`src/rtl/serial_demux_tx.sv`:
```
// ============================================================================
//  Module   : serial_demux_tx
//  Purpose  : Framed serial demultiplexer. Decodes start/address/length,
//             steers payload bits to one of NPORTS outputs and shows the
//             remaining bit count on a seven-segment digit.
//             Optional even-parity check enabled by `define PARITY_CHECK_EN.
//  Revision : 1.0  initial release
// ============================================================================
`default_nettype none

module serial_demux_tx #(
    parameter int NPORTS = 4,
    parameter int ADDR_W = 2,
    parameter int LEN_W  = 4
) (
    input  logic              clk,
    input  logic              rst,
    input  logic              clkEn,
    input  logic              SerIn,
    output logic              SerOutValid,
    output logic              Done,
    output logic              Err,
    output logic [NPORTS-1:0] P,
    output logic [LEN_W-1:0]  Rem,
    output logic [6:0]        SSD_Out
);

    localparam int c_max_field = (ADDR_W > LEN_W) ? ADDR_W : LEN_W;
    localparam int c_cnt_w     = $clog2(c_max_field + 1);

    localparam logic [2:0] c_st_idle = 3'd0;
    localparam logic [2:0] c_st_addr = 3'd1;
    localparam logic [2:0] c_st_len  = 3'd2;
    localparam logic [2:0] c_st_data = 3'd3;
`ifdef PARITY_CHECK_EN
    localparam logic [2:0] c_st_par  = 3'd4;
`endif
    localparam logic [2:0] c_st_done = 3'd5;

    logic [2:0]         r_state;
    logic [2:0]         w_next_state;
    logic [2:0]         w_after_payload;
    logic [c_cnt_w-1:0] r_cnt;
    logic [ADDR_W-1:0]  r_addr;
    logic [LEN_W-1:0]   r_rem;
    logic               r_err;
`ifdef PARITY_CHECK_EN
    logic               r_par;
`endif

    logic [ADDR_W-1:0]  w_addr_shift;
    logic [LEN_W-1:0]   w_len_shift;
    logic               w_addr_last;
    logic               w_len_last;
    logic [NPORTS-1:0]  w_port_hit;
    logic               w_addr_ok;
    logic               w_err_set;
    logic [3:0]         w_digit;

    assign w_addr_shift = (r_addr << 1) | ADDR_W'(SerIn);
    assign w_len_shift  = (r_rem << 1) | LEN_W'(SerIn);
    assign w_addr_last  = (r_cnt == c_cnt_w'(ADDR_W - 1));
    assign w_len_last   = (r_cnt == c_cnt_w'(LEN_W - 1));

`ifdef PARITY_CHECK_EN
    assign w_after_payload = c_st_par;
    assign w_err_set       = ~w_addr_ok | ((r_state == c_st_par) & (r_par ^ SerIn));
`else
    assign w_after_payload = c_st_done;
    assign w_err_set       = ~w_addr_ok;
`endif

    // ------------------------------------------------------------------
    // State register
    // ------------------------------------------------------------------
    always_ff @(posedge clk) begin
        if (rst) begin
            r_state <= c_st_idle;
        end else if (clkEn) begin
            r_state <= w_next_state;
        end
    end

    // ------------------------------------------------------------------
    // Next-state logic
    // ------------------------------------------------------------------
    always_comb begin
        w_next_state = r_state;
        if (clkEn) begin
            case (r_state)
                c_st_idle: if (!SerIn) w_next_state = c_st_addr;
                c_st_addr: if (w_addr_last) w_next_state = c_st_len;
                c_st_len: begin
                    if (w_len_last) begin
                        w_next_state = (w_len_shift == '0) ? w_after_payload : c_st_data;
                    end
                end
                c_st_data: if (r_rem <= LEN_W'(1)) w_next_state = w_after_payload;
`ifdef PARITY_CHECK_EN
                c_st_par:  w_next_state = c_st_done;
`endif
                c_st_done: w_next_state = c_st_idle;
                default:   w_next_state = c_st_idle;
            endcase
        end
    end

    // ------------------------------------------------------------------
    // Output decode
    // ------------------------------------------------------------------
    always_comb begin
        SerOutValid = 1'b0;
        Done        = 1'b0;
        case (r_state)
            c_st_data: SerOutValid = 1'b1;
            c_st_done: Done        = 1'b1;
            default: ;
        endcase
    end

    // ------------------------------------------------------------------
    // Datapath: address, length/remaining counter, error and parity
    // ------------------------------------------------------------------
    always_ff @(posedge clk) begin
        if (rst) begin
            r_cnt  <= '0;
            r_addr <= '0;
            r_rem  <= '0;
            r_err  <= 1'b0;
`ifdef PARITY_CHECK_EN
            r_par  <= 1'b0;
`endif
        end else if (clkEn) begin
            case (r_state)
                c_st_idle: begin
                    if (!SerIn) begin
                        r_cnt  <= '0;
                        r_addr <= '0;
                        r_rem  <= '0;
                        r_err  <= 1'b0;
`ifdef PARITY_CHECK_EN
                        r_par  <= 1'b0;
`endif
                    end
                end
                c_st_addr: begin
                    r_addr <= w_addr_shift;
                    r_cnt  <= w_addr_last ? '0 : r_cnt + c_cnt_w'(1);
                end
                c_st_len: begin
                    r_rem <= w_len_shift;
                    r_cnt <= w_len_last ? '0 : r_cnt + c_cnt_w'(1);
                end
                c_st_data: begin
                    if (r_rem != '0) r_rem <= r_rem - LEN_W'(1);
`ifdef PARITY_CHECK_EN
                    r_par <= r_par ^ SerIn;
`endif
                end
                default: ;
            endcase
            // Error is latched on the single transition into DONE
            if ((w_next_state == c_st_done) && (r_state != c_st_done)) begin
                r_err <= r_err | w_err_set;
            end
        end
    end

    // ------------------------------------------------------------------
    // Port steering: out-of-range addresses hit no port, so P stays 0
    // ------------------------------------------------------------------
    for (genvar i = 0; i < NPORTS; i++) begin : g_port
        assign w_port_hit[i] = (r_addr == ADDR_W'(i));
        assign P[i]          = SerOutValid & w_port_hit[i] & SerIn;
    end

    assign w_addr_ok = |w_port_hit;
    assign Err       = r_err;
    assign Rem       = r_rem;

    if (LEN_W >= 4) begin : g_digit_full
        assign w_digit = r_rem[3:0];
    end else begin : g_digit_pad
        assign w_digit = {{(4 - LEN_W){1'b0}}, r_rem};
    end

    // Active-low segments, bit order gfedcba
    always_comb begin
        SSD_Out = 7'b1111111;
        case (w_digit)
            4'h0: SSD_Out = 7'b1000000;
            4'h1: SSD_Out = 7'b1111001;
            4'h2: SSD_Out = 7'b0100100;
            4'h3: SSD_Out = 7'b0110000;
            4'h4: SSD_Out = 7'b0011001;
            4'h5: SSD_Out = 7'b0010010;
            4'h6: SSD_Out = 7'b0000010;
            4'h7: SSD_Out = 7'b1111000;
            4'h8: SSD_Out = 7'b0000000;
            4'h9: SSD_Out = 7'b0010000;
            4'hA: SSD_Out = 7'b0001000;
            4'hB: SSD_Out = 7'b0000011;
            4'hC: SSD_Out = 7'b1000110;
            4'hD: SSD_Out = 7'b0100001;
            4'hE: SSD_Out = 7'b0000110;
            4'hF: SSD_Out = 7'b0001110;
            default: SSD_Out = 7'b1111111;
        endcase
    end

endmodule

`default_nettype wire

```
`config.mk`:
```
export PLATFORM = ihp-sg13g2
export DESIGN_NAME = serial_demux_tx
export DESIGN_NICKNAME = d
export VERILOG_FILES = /design/src/rtl/serial_demux_tx.sv
export SDC_FILE = /design/constraint.sdc
export NUM_CORES = 1
export LEC_CHECK = 0
export ABC_AREA = 1
export BUFFER_PORTS_ARGS = -buffer_cell sg13g2_buf_2
export CORE_MARGIN = 20
export CORE_UTILIZATION = 40
export DETAILED_ROUTE_END_ITERATION = 16
export SLEW_MARGIN = 20
export SYNTH_ARGS = -nofsm -noshare
export SYNTH_HDL_FRONTEND = slang
export SYNTH_SLANG_ARGS = --single-unit
```
`constraint.sdc`:
```
create_clock -name clk -period 1.2 [get_ports clk]
set_clock_uncertainty 0.1 [all_clocks]
set_input_delay 0 -clock clk [delete_from_list [all_inputs] [get_ports clk]]
set_output_delay 0 -clock clk [all_outputs]
set_load 0.02 [all_outputs]
```
### Word-level counts from Yosys, hierarchy flattened

Memories as Yosys holds them, arrays and structs flattened. A register that Yosys moved wholly into a read port is not among the register bits.
Cells that the tools add are included.

| word-level totals | value |
|---|---|
| register bits | 13 |
| memory bits (read-only) | 112 |
| bits of input ports | 4 |
| output and inout bits | 18 |
| memories | 1 |

Memory list:

| memory | words | bits a word | read ports | clocked after Yosys merged registers in | wr ports | RTL line | RTL |
|---|---|---|---|---|---|---|---|
| (name not given) | 16 | 7 | 1 | 1 | 0 | 190 | `case (w_digit)` |

| cells by class | value |
|---|---|
| reduce and logical (&&, ||, !) cells | 14 |
| mux-type cells | 23 |
| bitwise operators | 12 |
| $lt $le $gt $ge | 1 |
| eq/ne operators | 14 |
| $add $sub $neg | 2 |

Operator list:

| kind | count |
|---|---|
| 3-bit two-way mux | 9 |
| 4-bit two-way mux | 4 |
| 3-bit case mux with 4 select lines | 1 |
| 4-bit case mux with 3 select lines | 1 |
| 3-bit by 2-bit equality test with 1-bit output (second input constant) | 3 |
| 3-bit case mux with 3 select lines | 1 |
| 3-bit AND reduction | 3 |
| 1-bit AND | 8 |
| 3-bit by 1-bit equality test with 1-bit output (second input constant) | 2 |
| 3-bit equality test (second input constant) | 2 |
| 3-bit nonzero test | 2 |
| 1-bit two-way mux | 5 |
| 2-bit equality test (second input constant) | 2 |
| 4-bit by 1-bit less-or-equal comparator with 1-bit output (second input constant) | 1 |
| 4-bit zero test | 1 |
| 2-bit != test (second input constant) | 2 |
| 4-bit by 1-bit OR with 4-bit output | 1 |
| 2-bit case mux with 2 select lines | 1 |
| 4-bit AND reduction | 1 |
| 2-bit nonzero test | 2 |
| 4-bit nonzero test | 1 |
| 4-bit OR reduction | 1 |
| 4-bit by 1-bit subtractor with 4-bit output (second input constant) | 1 |
| 3-bit by 1-bit adder with 3-bit output (second input constant) | 1 |
| other kinds (10) | 10 |

### Logic depth before layout (Yosys ltp)

Gate-level depths: netlist (run 1).

| depth | value |
|---|---|
| word-level depth | 10 |
| mapped depth | 14 |

### Worst setup path before layout (run 1)

OpenSTA, ideal clock, no wires.

| timing | value |
|---|---|
| path kind | reg-to-reg |
| from | register r_state[0] |
| to | register, netlist name SSD_Out[6] |
| path slack | -145 ps |
| stages on the path, launching flop included | 12 |
| data arrival time | 1127 ps |
| required time | 982 ps |
| cells stage by stage | dfrbpq_1 -> buf_8 -> inv_8 -> nor3_2 -> a21oi_1 -> nand2_1 -> nand3_1 -> nor2_1 -> nand2_1 -> nand2_1 -> nand2_1 -> nand2_1 |

| between the ends | value |
|---|---|
| cells in the longest elaborated chain, start to end | 5 |

Ends and longest elaborated chain:

| element | RTL line | RTL |
|---|---|---|
| from (decl) | 40 | `logic [2:0] r_state;` |
| from (signal assigned) | 78 | `r_state <= c_st_idle;` |
| from (signal assigned) | 80 | `r_state <= w_next_state;` |
| 3-bit by 2-bit equality test with 1-bit output or 3-bit zero test (tied branches) | 134 | `case (r_state)` |
| 2-bit != test (no source line) or 3-bit nonzero test (tied branches) | n/a |  |
| 4-bit AND reduction (no source line) | n/a |  |
| 4-bit two-way mux (no source line) * (2 in a row) | n/a |  |

Mark *: on every way between the ends. The rest lies on a longest branch, timed or not.
A chain may end at the register's enable or synchronous reset.

### Final worst setup path (run 1)

| timing | value |
|---|---|
| from | register r_state[0] |
| to | register, netlist name SSD_Out[6] |

| between the ends | value |
|---|---|
| cells in the longest elaborated chain, start to end | 5 |

Ends and longest elaborated chain:

| element | RTL line |
|---|---|
| 3-bit by 2-bit equality test with 1-bit output or 3-bit zero test (tied branches) | 134 |
| 2-bit != test (no source line) or 3-bit nonzero test (tied branches) | n/a |
| 4-bit AND reduction (no source line) | n/a |
| 4-bit two-way mux (no source line) * (2 in a row) | n/a |

Marks and branches as above.

==> impl_metrics.yaml, run 1 <==
status:
  run_status: "complete, but fails checks"
  violations: "setup timing"
placed_design:
  finalWeightedCongestion: 0.480
  place.port_buffers: 21
  number_of_placed_cells_counting_well_taps: 251
  dp_hpwl_mm: 3.97
floorplan:
  io-pin-count: 22
  floorplan.rows: 19
  die_area_um2: 13200
  initial_utilization_pct: 41.9
  core_area_um2: 5340
  num_tap_cells: 0
  dieWidth_um: 115
  fp.dieH_um: 115
clocking:
  clkLatencyLatePin_ns: 0.19
  numCtsBuffers: 5
  max-clock-path-buffers: 2
  clk_pin_slew_ns: 0.04
  ctsHtreeMaxLevel: 2
  cts.sink_count: 20
  clock-root-buffer: "buf_4"
  tritoncts: "built"
pwr:
  ir_worst_vdd_uv: 5990
  powerDensity_nw_per_um2: 518
  power.leakage_nw: 145
logic_synthesis:
  synth_seq_area_share_pct: 43.8
  synth_area_leaders: "dfrbpq_1 (44%), nand2_1 (14%), nand3_1 (5.7%), nor2_1 (5.5%), a21oi_1 (4.9%)"
  synth_area_um2: 2240
  ys_warn_count: 1
  yosysTopAreaCellShare_pct: 43.8
  synth.most_common_cell: "nand2_1"
  netlist_top_cells_count: "nand2_1 (43), dfrbpq_1 (20), inv_1 (17), nor2_1 (17), nand3_1 (14)"
  synth_seq_cells: 20
  synth.avg_cell_area_um2: 13.5
  distinct_cell_type_count_after_synthesis: 27
  synth_flop_cell: "dfrbpq_1"
  synthesis.instances: 166
  yosys.area.top_type: "dfrbpq_1"
sta:
  timing.final.setup_violations: 12
  timing.final.ws_setup_ns: -0.173
  max_frequency_mhz: 728
  tightestPinTransition_ns: 0.247
  layout_worst_path_cycle_share_pct: 114
  final-hold-violation-count: 0
  worst_hold_slack_ns: 0.0483
  final_max_slew_viols: 0
  min_period_ns: 1.37
  slew_headroom_pct: 90.2
  final.setup.tns_ns: -1.32
  fanout_violations: 0
  grt_setup_unrepaired: "true"
detailed_routing:
  drtPass1Iterations: 4
  wirelength_metal2_mm: 3.36
  drt_first_iter_violations: 158
  detail_route.drc_violations: 0
  postRouteWirelength_mm: 6.12
  metal3WireLength_mm: 2.18
  metal4WireLength_um: 576
  detail_route.vias_per_cell: 5.56
  vias: 1540
  ant_nets: 0
  routedWlPerCell_um: 22.1
setup_path:
  worst-path-buf-inv: 5
  setup.worst_path.class: "reg -> reg"
  crit_path_top_delay_cell: "dfrbpq_2"
  worstSetupStartpointType: "register"
  crit_path_cell_trace: "inv_8, nand3_1, nand2_2, inv_2, nand2_2, nand2_2, nand3_1, buf_4, buf_1, nor2_2, buf_1, nand3_1, nand2_1"
  critical_path.endpoint_type: "register"
  timing.critical_path.required_ns: 1.17
  timing.critical_path.slowest_cell_delay_ns: 0.23
  critical_path_peak_fanout: 5
  worst_path_dominant_cell_family: "simple AND/OR/NAND/NOR gates"
  cp.arrival_ns: 1.35
layout:
  layout-area-overhead-vs-synth_pct: 50.8
  final_stage_net_count: 283
  antenna-diode-count: 0
  final_cells: 277
  fill_cell_instance_count_of_the_final_layout: 274
  drive_above_1_share_pct: 34.7
  post-route-util_pct: 63.1
grt:
  globalRoute.totalOverflow: 0
  grt_pass1_wl_mm: 9.01
  antenna_found_initial: 0
  grt_start_max_net_pins: 9
  first_global_vias: 1477
  globalRouteTotalUtil_pct: 6.31
flow_run:
  timing.max_cap.violations: 0
worst_hold_path:
  worst_min_path_class: "in -> reg"
## worst min-delay path: stages
cell,delay [ns]
buf_2,0.06
inv_2,0.06
nand2_1,0.06
nor2b_2,0.05
buf_1,0.07
## power by group
| group | internal [mW] | switching [mW] | total, mW |
|---|---|---|---|
| sequential | 0.986 | 0.0238 | 1.01 |
| combinational | 0.183 | 0.255 | 0.438 |
| clock | 0.153 | 0.145 | 0.298 |
## per-stage QoR
stage | total power [mW] | worst slack, ns | instance area [um^2]
finish | 1.75 | -0.173 | 3370
global route | 1.83 | -0.293 | 3370
CTS | 1.71 | -0.0688 | 3220
detailed placement | 1.35 | -0.196 | 2860
global placement | 1.34 | -0.100 | 2860
floorplan | 1.21 | -0.129 | 2380
## per-layer routing
metal	part of all wire, %	GRT usage, %	vias up
Metal4	9.4	0.562	0
Metal1	-	-	768
Metal5	0	0	-
Metal3	36	8.46	81
Metal2	55	17.5	691
## placed cells by master, fill, tap and decap left out, types with 2 or more instances in the layout
cell type and instances:
buf_1 48, buf_2 35, nand2_1 29, tiehi 20, nand2_2 17, dfrbpq_1 14
nand3_1 14, nor2_1 12, inv_1 11, a21oi_1 8, inv_2 7, dfrbpq_2 6
nor2_2 6, buf_4 6, nor4_2 5, a21oi_2 4, a22oi_1 4, a221oi_1 4
dlygate4sd3_1 4, nor3_2 3, o21ai_1 3, nand2b_1 3, inv_4 2, nor2b_2 2
nor3_1 2, buf_8 2
## sequential cells by signal (all words and copies together), names as in the netlist
| name | flops |
|---|---|
| SSD_Out | 7 |
| Rem | 4 |
| r_cnt | 3 |
| r_state | 3 |
| r_addr | 2 |
| Err | 1 |
## final timing paths
kind,from,to,slack (ns),depth (start not counted)
worst max-delay path,r_state[0],SSD_Out[6],-0.17,13
worst min-delay path,rst,Rem[2],0.05,5
worst max register to register,r_state[0],SSD_Out[6],-0.17,13
worst min register to register,Err,Err,0.18,2
## logic make-up (layout without fill, tap and decap cells)
kind of cell,count (synthesis),in the layout,share of synthesized area (%)
simple gates,97,97,36.0
other cells,1,20,0.324
flops,20,20,43.8
buf+inv,24,116,8.60
compound gates,23,23,10.6
xor+xnor,1,1,0.649
## final cells by class
| type | instances | area, um^2 | share of cell area (%) |
|---|---|---|---|
| clock buffers | 5 | 72.6 | 2.15 |
| inverters | 21 | 151 | 4.46 |
| repair buffers | 90 | 793 | 23.5 |
| tie cells | 20 | 145 | 4.30 |
| multi-input cells | 121 | 1220 | 36.2 |
| flip-flops and latches | 20 | 991 | 29.4 |
## what timing repair did
action | in CTS | in global routing
setup endpoints to repair | 13 | 20
gates resized for setup | 34 | 25
hold buffers | 4 | 1
endpoints found under the hold margin | 2 | 1
pin swaps | 10 | 16
setup buffers | 13 | 7
Power figures use the tool's default switching activity.
==> run 2: changes to the inputs <==
--- a/config.mk
+++ b/config.mk
@@ -10,6 +10,7 @@
 export CORE_MARGIN = 20
 export CORE_UTILIZATION = 40
 export DETAILED_ROUTE_END_ITERATION = 16
+export PLACE_DENSITY_LB_ADDON = 0.12
 export SLEW_MARGIN = 20
 export SYNTH_ARGS = -nofsm -noshare
 export SYNTH_HDL_FRONTEND = slang
==> run 2 against run 1 <==
  * The run still ends with setup timing unresolved
  * Final area rose by 3.9%
  * Clock-buffer cell count unchanged
  * Total power up 1.9%
  * Worst setup slack better by 0.044 ns
  * Critical endpoint is now SSD_Out[0]
  * Largest cell class unchanged
  * Highest routed layer unchanged
==> impl_metrics.yaml, run 2 (synthesized netlist as in run 1, its figures left out) <==
sta:
  min_period_ns: 1.33
  worst_hold_slack_ns: 0.0110
  final_max_slew_viols: 0
  final-hold-violation-count: 0
  timing.final.setup_violations: 8
  tightestPinTransition_ns: 0.197
  final.setup.tns_ns: -0.833
  slew_headroom_pct: 92.1
  fanout_violations: 0
  grt_setup_unrepaired: "true"
  max_frequency_mhz: 752
  timing.final.ws_setup_ns: -0.129
  layout_worst_path_cycle_share_pct: 111
layout:
  drive_above_1_share_pct: 42.0
  largest_register_ffs: 7
  multi_input_gate_area_in_the_final_layout_um2: 1260
  layout-area-overhead-vs-synth_pct: 56.7
  regArea_um2: 991
  final_stage_net_count: 289
  antenna-diode-count: 0
  fill_cell_instance_count_of_the_final_layout: 279
  layout.cells.most_common_list: "buf_2 (43), buf_1 (43), nand2_2 (27)"
pwr:
  powerDensity_nw_per_um2: 508
  power.leakage_nw: 137
  ir_worst_vdd_uv: 6930
worst_hold_path:
  worst_min_path_class: "in -> reg"
status:
  violations: "setup timing"
  run_status: "complete, but fails checks"
clocking:
  clkLatencyLatePin_ns: 0.19
  ctsHtreeMaxLevel: 2
  clock-root-buffer: "buf_4"
  tritoncts: "built"
  cts.sink_count: 20
  clk_pin_slew_ns: 0.05
  max-clock-path-buffers: 2
  numCtsBuffers: 5
floorplan:
  die_area_um2: 13200
  initial_utilization_pct: 41.9
  core_area_um2: 5340
  fp.dieH_um: 115
  num_tap_cells: 0
  dieWidth_um: 115
  floorplan.rows: 19
  io-pin-count: 22
detailed_routing:
  ant_nets: 0
  routedWlPerCell_um: 20.0
  vias: 1507
  detail_route.vias_per_cell: 5.33
  postRouteWirelength_mm: 5.65
  metal3WireLength_mm: 1.93
  drt_first_iter_violations: 122
  drtPass1Iterations: 4
  wirelength_metal2_mm: 3.37
  detail_route.drc_violations: 0
  metal4WireLength_um: 351
placed_design:
  place.port_buffers: 21
  dp_hpwl_mm: 3.82
  finalWeightedCongestion: 0.508
setup_path:
  worstSetupStartpointType: "register"
  cp.arrival_ns: 1.29
  setup.worst_path.class: "reg -> reg"
  critical_path.endpoint_type: "register"
  timing.critical_path.required_ns: 1.16
  critical_path_peak_fanout: 6
grt:
  globalRoute.totalOverflow: 0
  globalRouteTotalUtil_pct: 6.04
  grt_start_max_net_pins: 8
  first_global_vias: 1449
  antenna_found_initial: 0
  grt_pass1_wl_mm: 8.66
flow_run:
  timing.max_cap.violations: 0
## run 2: worst max-delay path, cell delays in order (launching register included)
cell and delay [ns]:
dfrbpq_2 0.20, buf_2 0.08, nor2_2 0.07, buf_2 0.10, nand2_2 0.05, nand2_1 0.04, nand2_2 0.05, a21oi_2 0.07
nand2_1 0.07, nand2_2 0.09, buf_2 0.12, nand3_1 0.10, nand2_1 0.06
## run 2: through the flow
step | worst slack [ns] | cells | total power, mW | utilization (%) | cell area, um^2
finish | -0.129 | 283 | 1.78 | 65.6 | 3510
global route | -0.244 | 283 | 1.86 | 65.6 | 3510
CTS | -0.0989 | 279 | 1.74 | 62.1 | 3320
detailed placement | -0.170 | 254 | 1.35 | 54.3 | 2900
global placement | -0.0884 | 254 | 1.35 | 54.3 | 2900
floorplan | -0.129 | 185 | 1.21 | - | 2380
## run 2: path summary, 6_finish.rpt
kind | start | to | slack (ns) | cells after the start
min | rst | r_addr[1] | 0.01 | 3
min reg2reg | r_cnt[0] | r_cnt[0] | 0.22 | 2
max reg2reg | Rem[1] | SSD_Out[0] | -0.13 | 12
max | Rem[1] | SSD_Out[0] | -0.13 | 12
## run 2: area by class of cell
class | count | area share [%]
flip-flops and latches | 20 | 28.3
inverters | 21 | 4.35
tie cells | 20 | 4.14
multi-input cells | 121 | 36.0
clock buffers | 5 | 2.07
repair buffers | 96 | 25.2
## run 2: report_power, final
group	total [mW]	switching [mW]	internal [mW]
combinational	0.464	0.256	0.208
clock	0.307	0.154	0.153
sequential	1.01	0.0229	0.985
total	1.78	0.433	1.35
## run 2: what timing repair did
| item | CTS | global route |
|---|---|---|
| setup buffers | 17 | 7 |
| endpoints found under the setup margin | 15 | 21 |
| resized for setup | 44 | 36 |
| pin swaps | 19 | 11 |
| hold endpoints to repair | 5 | 0 |
| hold buffers | 5 | 0 |
## run 2: layer usage
layer / global-route usage [%] / vias up / share of wire [%]
Metal1: - / 776 / -
Metal2: 17.2 / 663 / 60
Metal3: 7.67 / 68 / 34
Metal4: 0.637 / 0 / 6.2
Metal5: 0 / - / 0
==> run 3: changes to the inputs <==
--- a/config.mk
+++ b/config.mk
@@ -6,10 +6,12 @@
 export NUM_CORES = 1
 export LEC_CHECK = 0
 export ABC_AREA = 1
-export BUFFER_PORTS_ARGS = -buffer_cell sg13g2_buf_2
 export CORE_MARGIN = 20
 export CORE_UTILIZATION = 40
+export CTS_CLUSTER_DIAMETER = 80
+export CTS_CLUSTER_SIZE = 8
 export DETAILED_ROUTE_END_ITERATION = 16
+export DONT_BUFFER_PORTS = 1
 export PLACE_DENSITY_LB_ADDON = 0.12
 export SLEW_MARGIN = 20
 export SYNTH_ARGS = -nofsm -noshare
==> run 3 against run 2 <==
  * The flow still finishes with violations (setup timing)
  * Final area decreased by 4.3%
  * Global-route usage down 0.11 points
  * Core utilization down 2.9 points
  * Cell count down 4.6%
  * Sequential share of layout area up 1.2 points
  * Sequential cell count unchanged
  * Register-to-register slack got worse by 0.03 ns
  * Wire length decreased by 2.9%
  * Non-clock buffer count down 13
  * Maximum frequency decreased by 2.4%
  * Combinational power shrank 17%
  * Critical path depth shrank 1
  * Largest cell class unchanged
==> impl_metrics.yaml, run 3 (synthesized netlist as in run 1, its figures left out) <==
status:
  run_status: "complete, but fails checks"
  violations: "setup timing"
sta:
  final_max_slew_viols: 0
  timing.final.ws_setup_ns: -0.162
  tightestPinTransition_ns: 0.216
  max_frequency_mhz: 734
  layout_worst_path_cycle_share_pct: 113
  timing.final.setup_violations: 8
  final.setup.tns_ns: -0.994
  slew_headroom_pct: 91.4
  final-hold-violation-count: 0
  grt_setup_unrepaired: "true"
  fanout_violations: 0
  worst_hold_slack_ns: 0.0806
  min_period_ns: 1.36
layout:
  post-route-cell-area_um2: 3350
  layout.cells.most_common_list: "buf_1 (50), nand2_1 (26), buf_2 (21)"
  final_cells: 270
  drive_above_1_share_pct: 33.0
  antenna-diode-count: 0
  fill_cell_instance_count_of_the_final_layout: 303
  layout.cells.most_common: "buf_1"
  largest_register_ffs: 7
  layout-area-overhead-vs-synth_pct: 49.9
  final_stage_net_count: 276
  post-route-util_pct: 62.8
grt:
  grt_start_max_net_pins: 9
  globalRoute.totalOverflow: 0
  first_global_vias: 1414
  grt_pass1_wl_mm: 8.40
  antenna_found_initial: 0
  globalRouteTotalUtil_pct: 5.94
placed_design:
  finalWeightedCongestion: 0.475
  place.port_buffers: 0
  dp_slack_ns: -0.172
  placed_area_um2: 2750
  dp_hpwl_mm: 3.84
  number_of_placed_cells_counting_well_taps: 239
pwr:
  power.leakage_nw: 142
  total_switching_power_mw: 0.411
  internal-power_mw: 1.31
  powerDensity_nw_per_um2: 513
  comb_power_share_pct: 22.3
  ir_worst_vdd_uv: 4910
  switching_share_pct: 23.9
  design_power_total_mw: 1.72
  part_of_the_power_in_the_clock_network_pct: 17.6
  power_frac_seq_pct: 60.1
clocking:
  max-clock-path-buffers: 2
  ctsHtreeMaxLevel: 2
  tritoncts: "built"
  clock-root-buffer: "buf_4"
  clkLatencyLatePin_ns: 0.19
  numCtsBuffers: 5
  clk_pin_slew_ns: 0.04
  cts.sink_count: 20
setup_path:
  setup.reg_to_reg.worst_slack_ns: -0.16
  timing.critical_path.required_ns: 1.17
  critical_path.endpoint_type: "register"
  crit_path_cell_trace: "nor2_2, nand3_1, nand2_2, a21oi_2, buf_2, nand2_2, nand3_1, buf_2, nand2_2, nand3_1, nand2_1"
  timing.critical_path.slowest_cell_delay_ns: 0.23
  ff_to_ff_end: "SSD_Out[0]"
  timing.rr.start: "r_state[2]"
  worstSetupStartpointType: "register"
  cp.arrival_ns: 1.33
  critical_path_peak_fanout: 6
  worst-r2r-cell-count: 11
  crit_path_top_delay_cell: "dfrbpq_2"
  setup.worst_path.class: "reg -> reg"
detailed_routing:
  detail_route.vias_per_cell: 5.34
  postRouteWirelength_mm: 5.49
  drtPass1Iterations: 4
  detail_route.drc_violations: 0
  vias: 1441
  routedWlPerCell_um: 20.3
  drt_first_iter_violations: 148
  ant_nets: 0
floorplan:
  die_area_um2: 13200
  fp.dieH_um: 115
  dieWidth_um: 115
  initial_utilization_pct: 41.9
  io-pin-count: 22
  core_area_um2: 5340
  floorplan.rows: 19
  num_tap_cells: 0
flow_run:
  timing.max_cap.violations: 0
worst_hold_path:
  timing.hold.worst_endpoint: "SSD_Out[6]"
  worst_hold_startpoint: "rst"
  min_delay_path_depth: 6
  worst_min_path_class: "in -> reg"
[run 3: changes by cell type in the layout (fill, tap and decap cells not counted), sizes merged]
cell	before	now
buf	96	82
dlygate4sd3	5	6
[run 3: area by class of cell]
type | instances | area, um^2 | area share [%]
Timing Repair Buffer | 83 | 757 | 22.6
Clock buffer | 5 | 72.6 | 2.16
Tie cell | 20 | 145 | 4.33
Sequential cell | 20 | 989 | 29.5
Inverter | 21 | 165 | 4.92
Multi-Input combinational cell | 121 | 1220 | 36.5
[run 3: worst max path at each step]
| stage | from | end | slack, ns | cells past startpoint |
|---|---|---|---|---|
| 3_3_place_gp | Rem[1] | SSD_Out[2] | -0.13 | 11 |
| 4_1_cts | r_state[1] | SSD_Out[5] | -0.10 | 10 |
| 3_5_place_dp | Rem[1] | SSD_Out[2] | -0.17 | 11 |
| 5_1_grt | r_state[2] | SSD_Out[0] | -0.22 | 11 |
| 6_report | r_state[2] | SSD_Out[0] | -0.16 | 11 |
| 2_1_floorplan | r_state[0] | SSD_Out[6] | -0.13 | 11 |
[run 3: layer usage]
metal | routed length [um] | GRT usage [%]
Metal5 | 0 | 0
Metal4 | 525 | 1.84
Metal3 | 1870 | 7.58
Metal2 | 3090 | 15.6
[run 3: worst max-delay path, delay by kind of cell (launching register included)]
family                 cells  cell delay (ns)
AND/OR/NAND/NOR            8             0.62
buffers and inverters      2             0.23
flip-flops                 1             0.23
AO/OA/AOI/OAI              1             0.05
[run 3: what timing repair did]
item | in CTS | in global routing
setup endpoints to repair | 15 | 20
pin swaps | 9 | 20
setup buffers | 15 | 10
gates resized for setup | 24 | 45
hold buffers | 6 | 0
endpoints found under the hold margin | 11 | 0
[run 3: power by group through the flow]
| stage | logic, mW | registers [mW] | clock network, mW |
|---|---|---|---|
| floorplan | 0.167 | 1.04 | 0 |
| global placement | 0.270 | 1.04 | 0 |
| detailed placement | 0.276 | 1.04 | 0 |
| CTS | 0.327 | 1.03 | 0.311 |
| global route | 0.425 | 1.04 | 0.342 |
| finish | 0.384 | 1.03 | 0.302 |
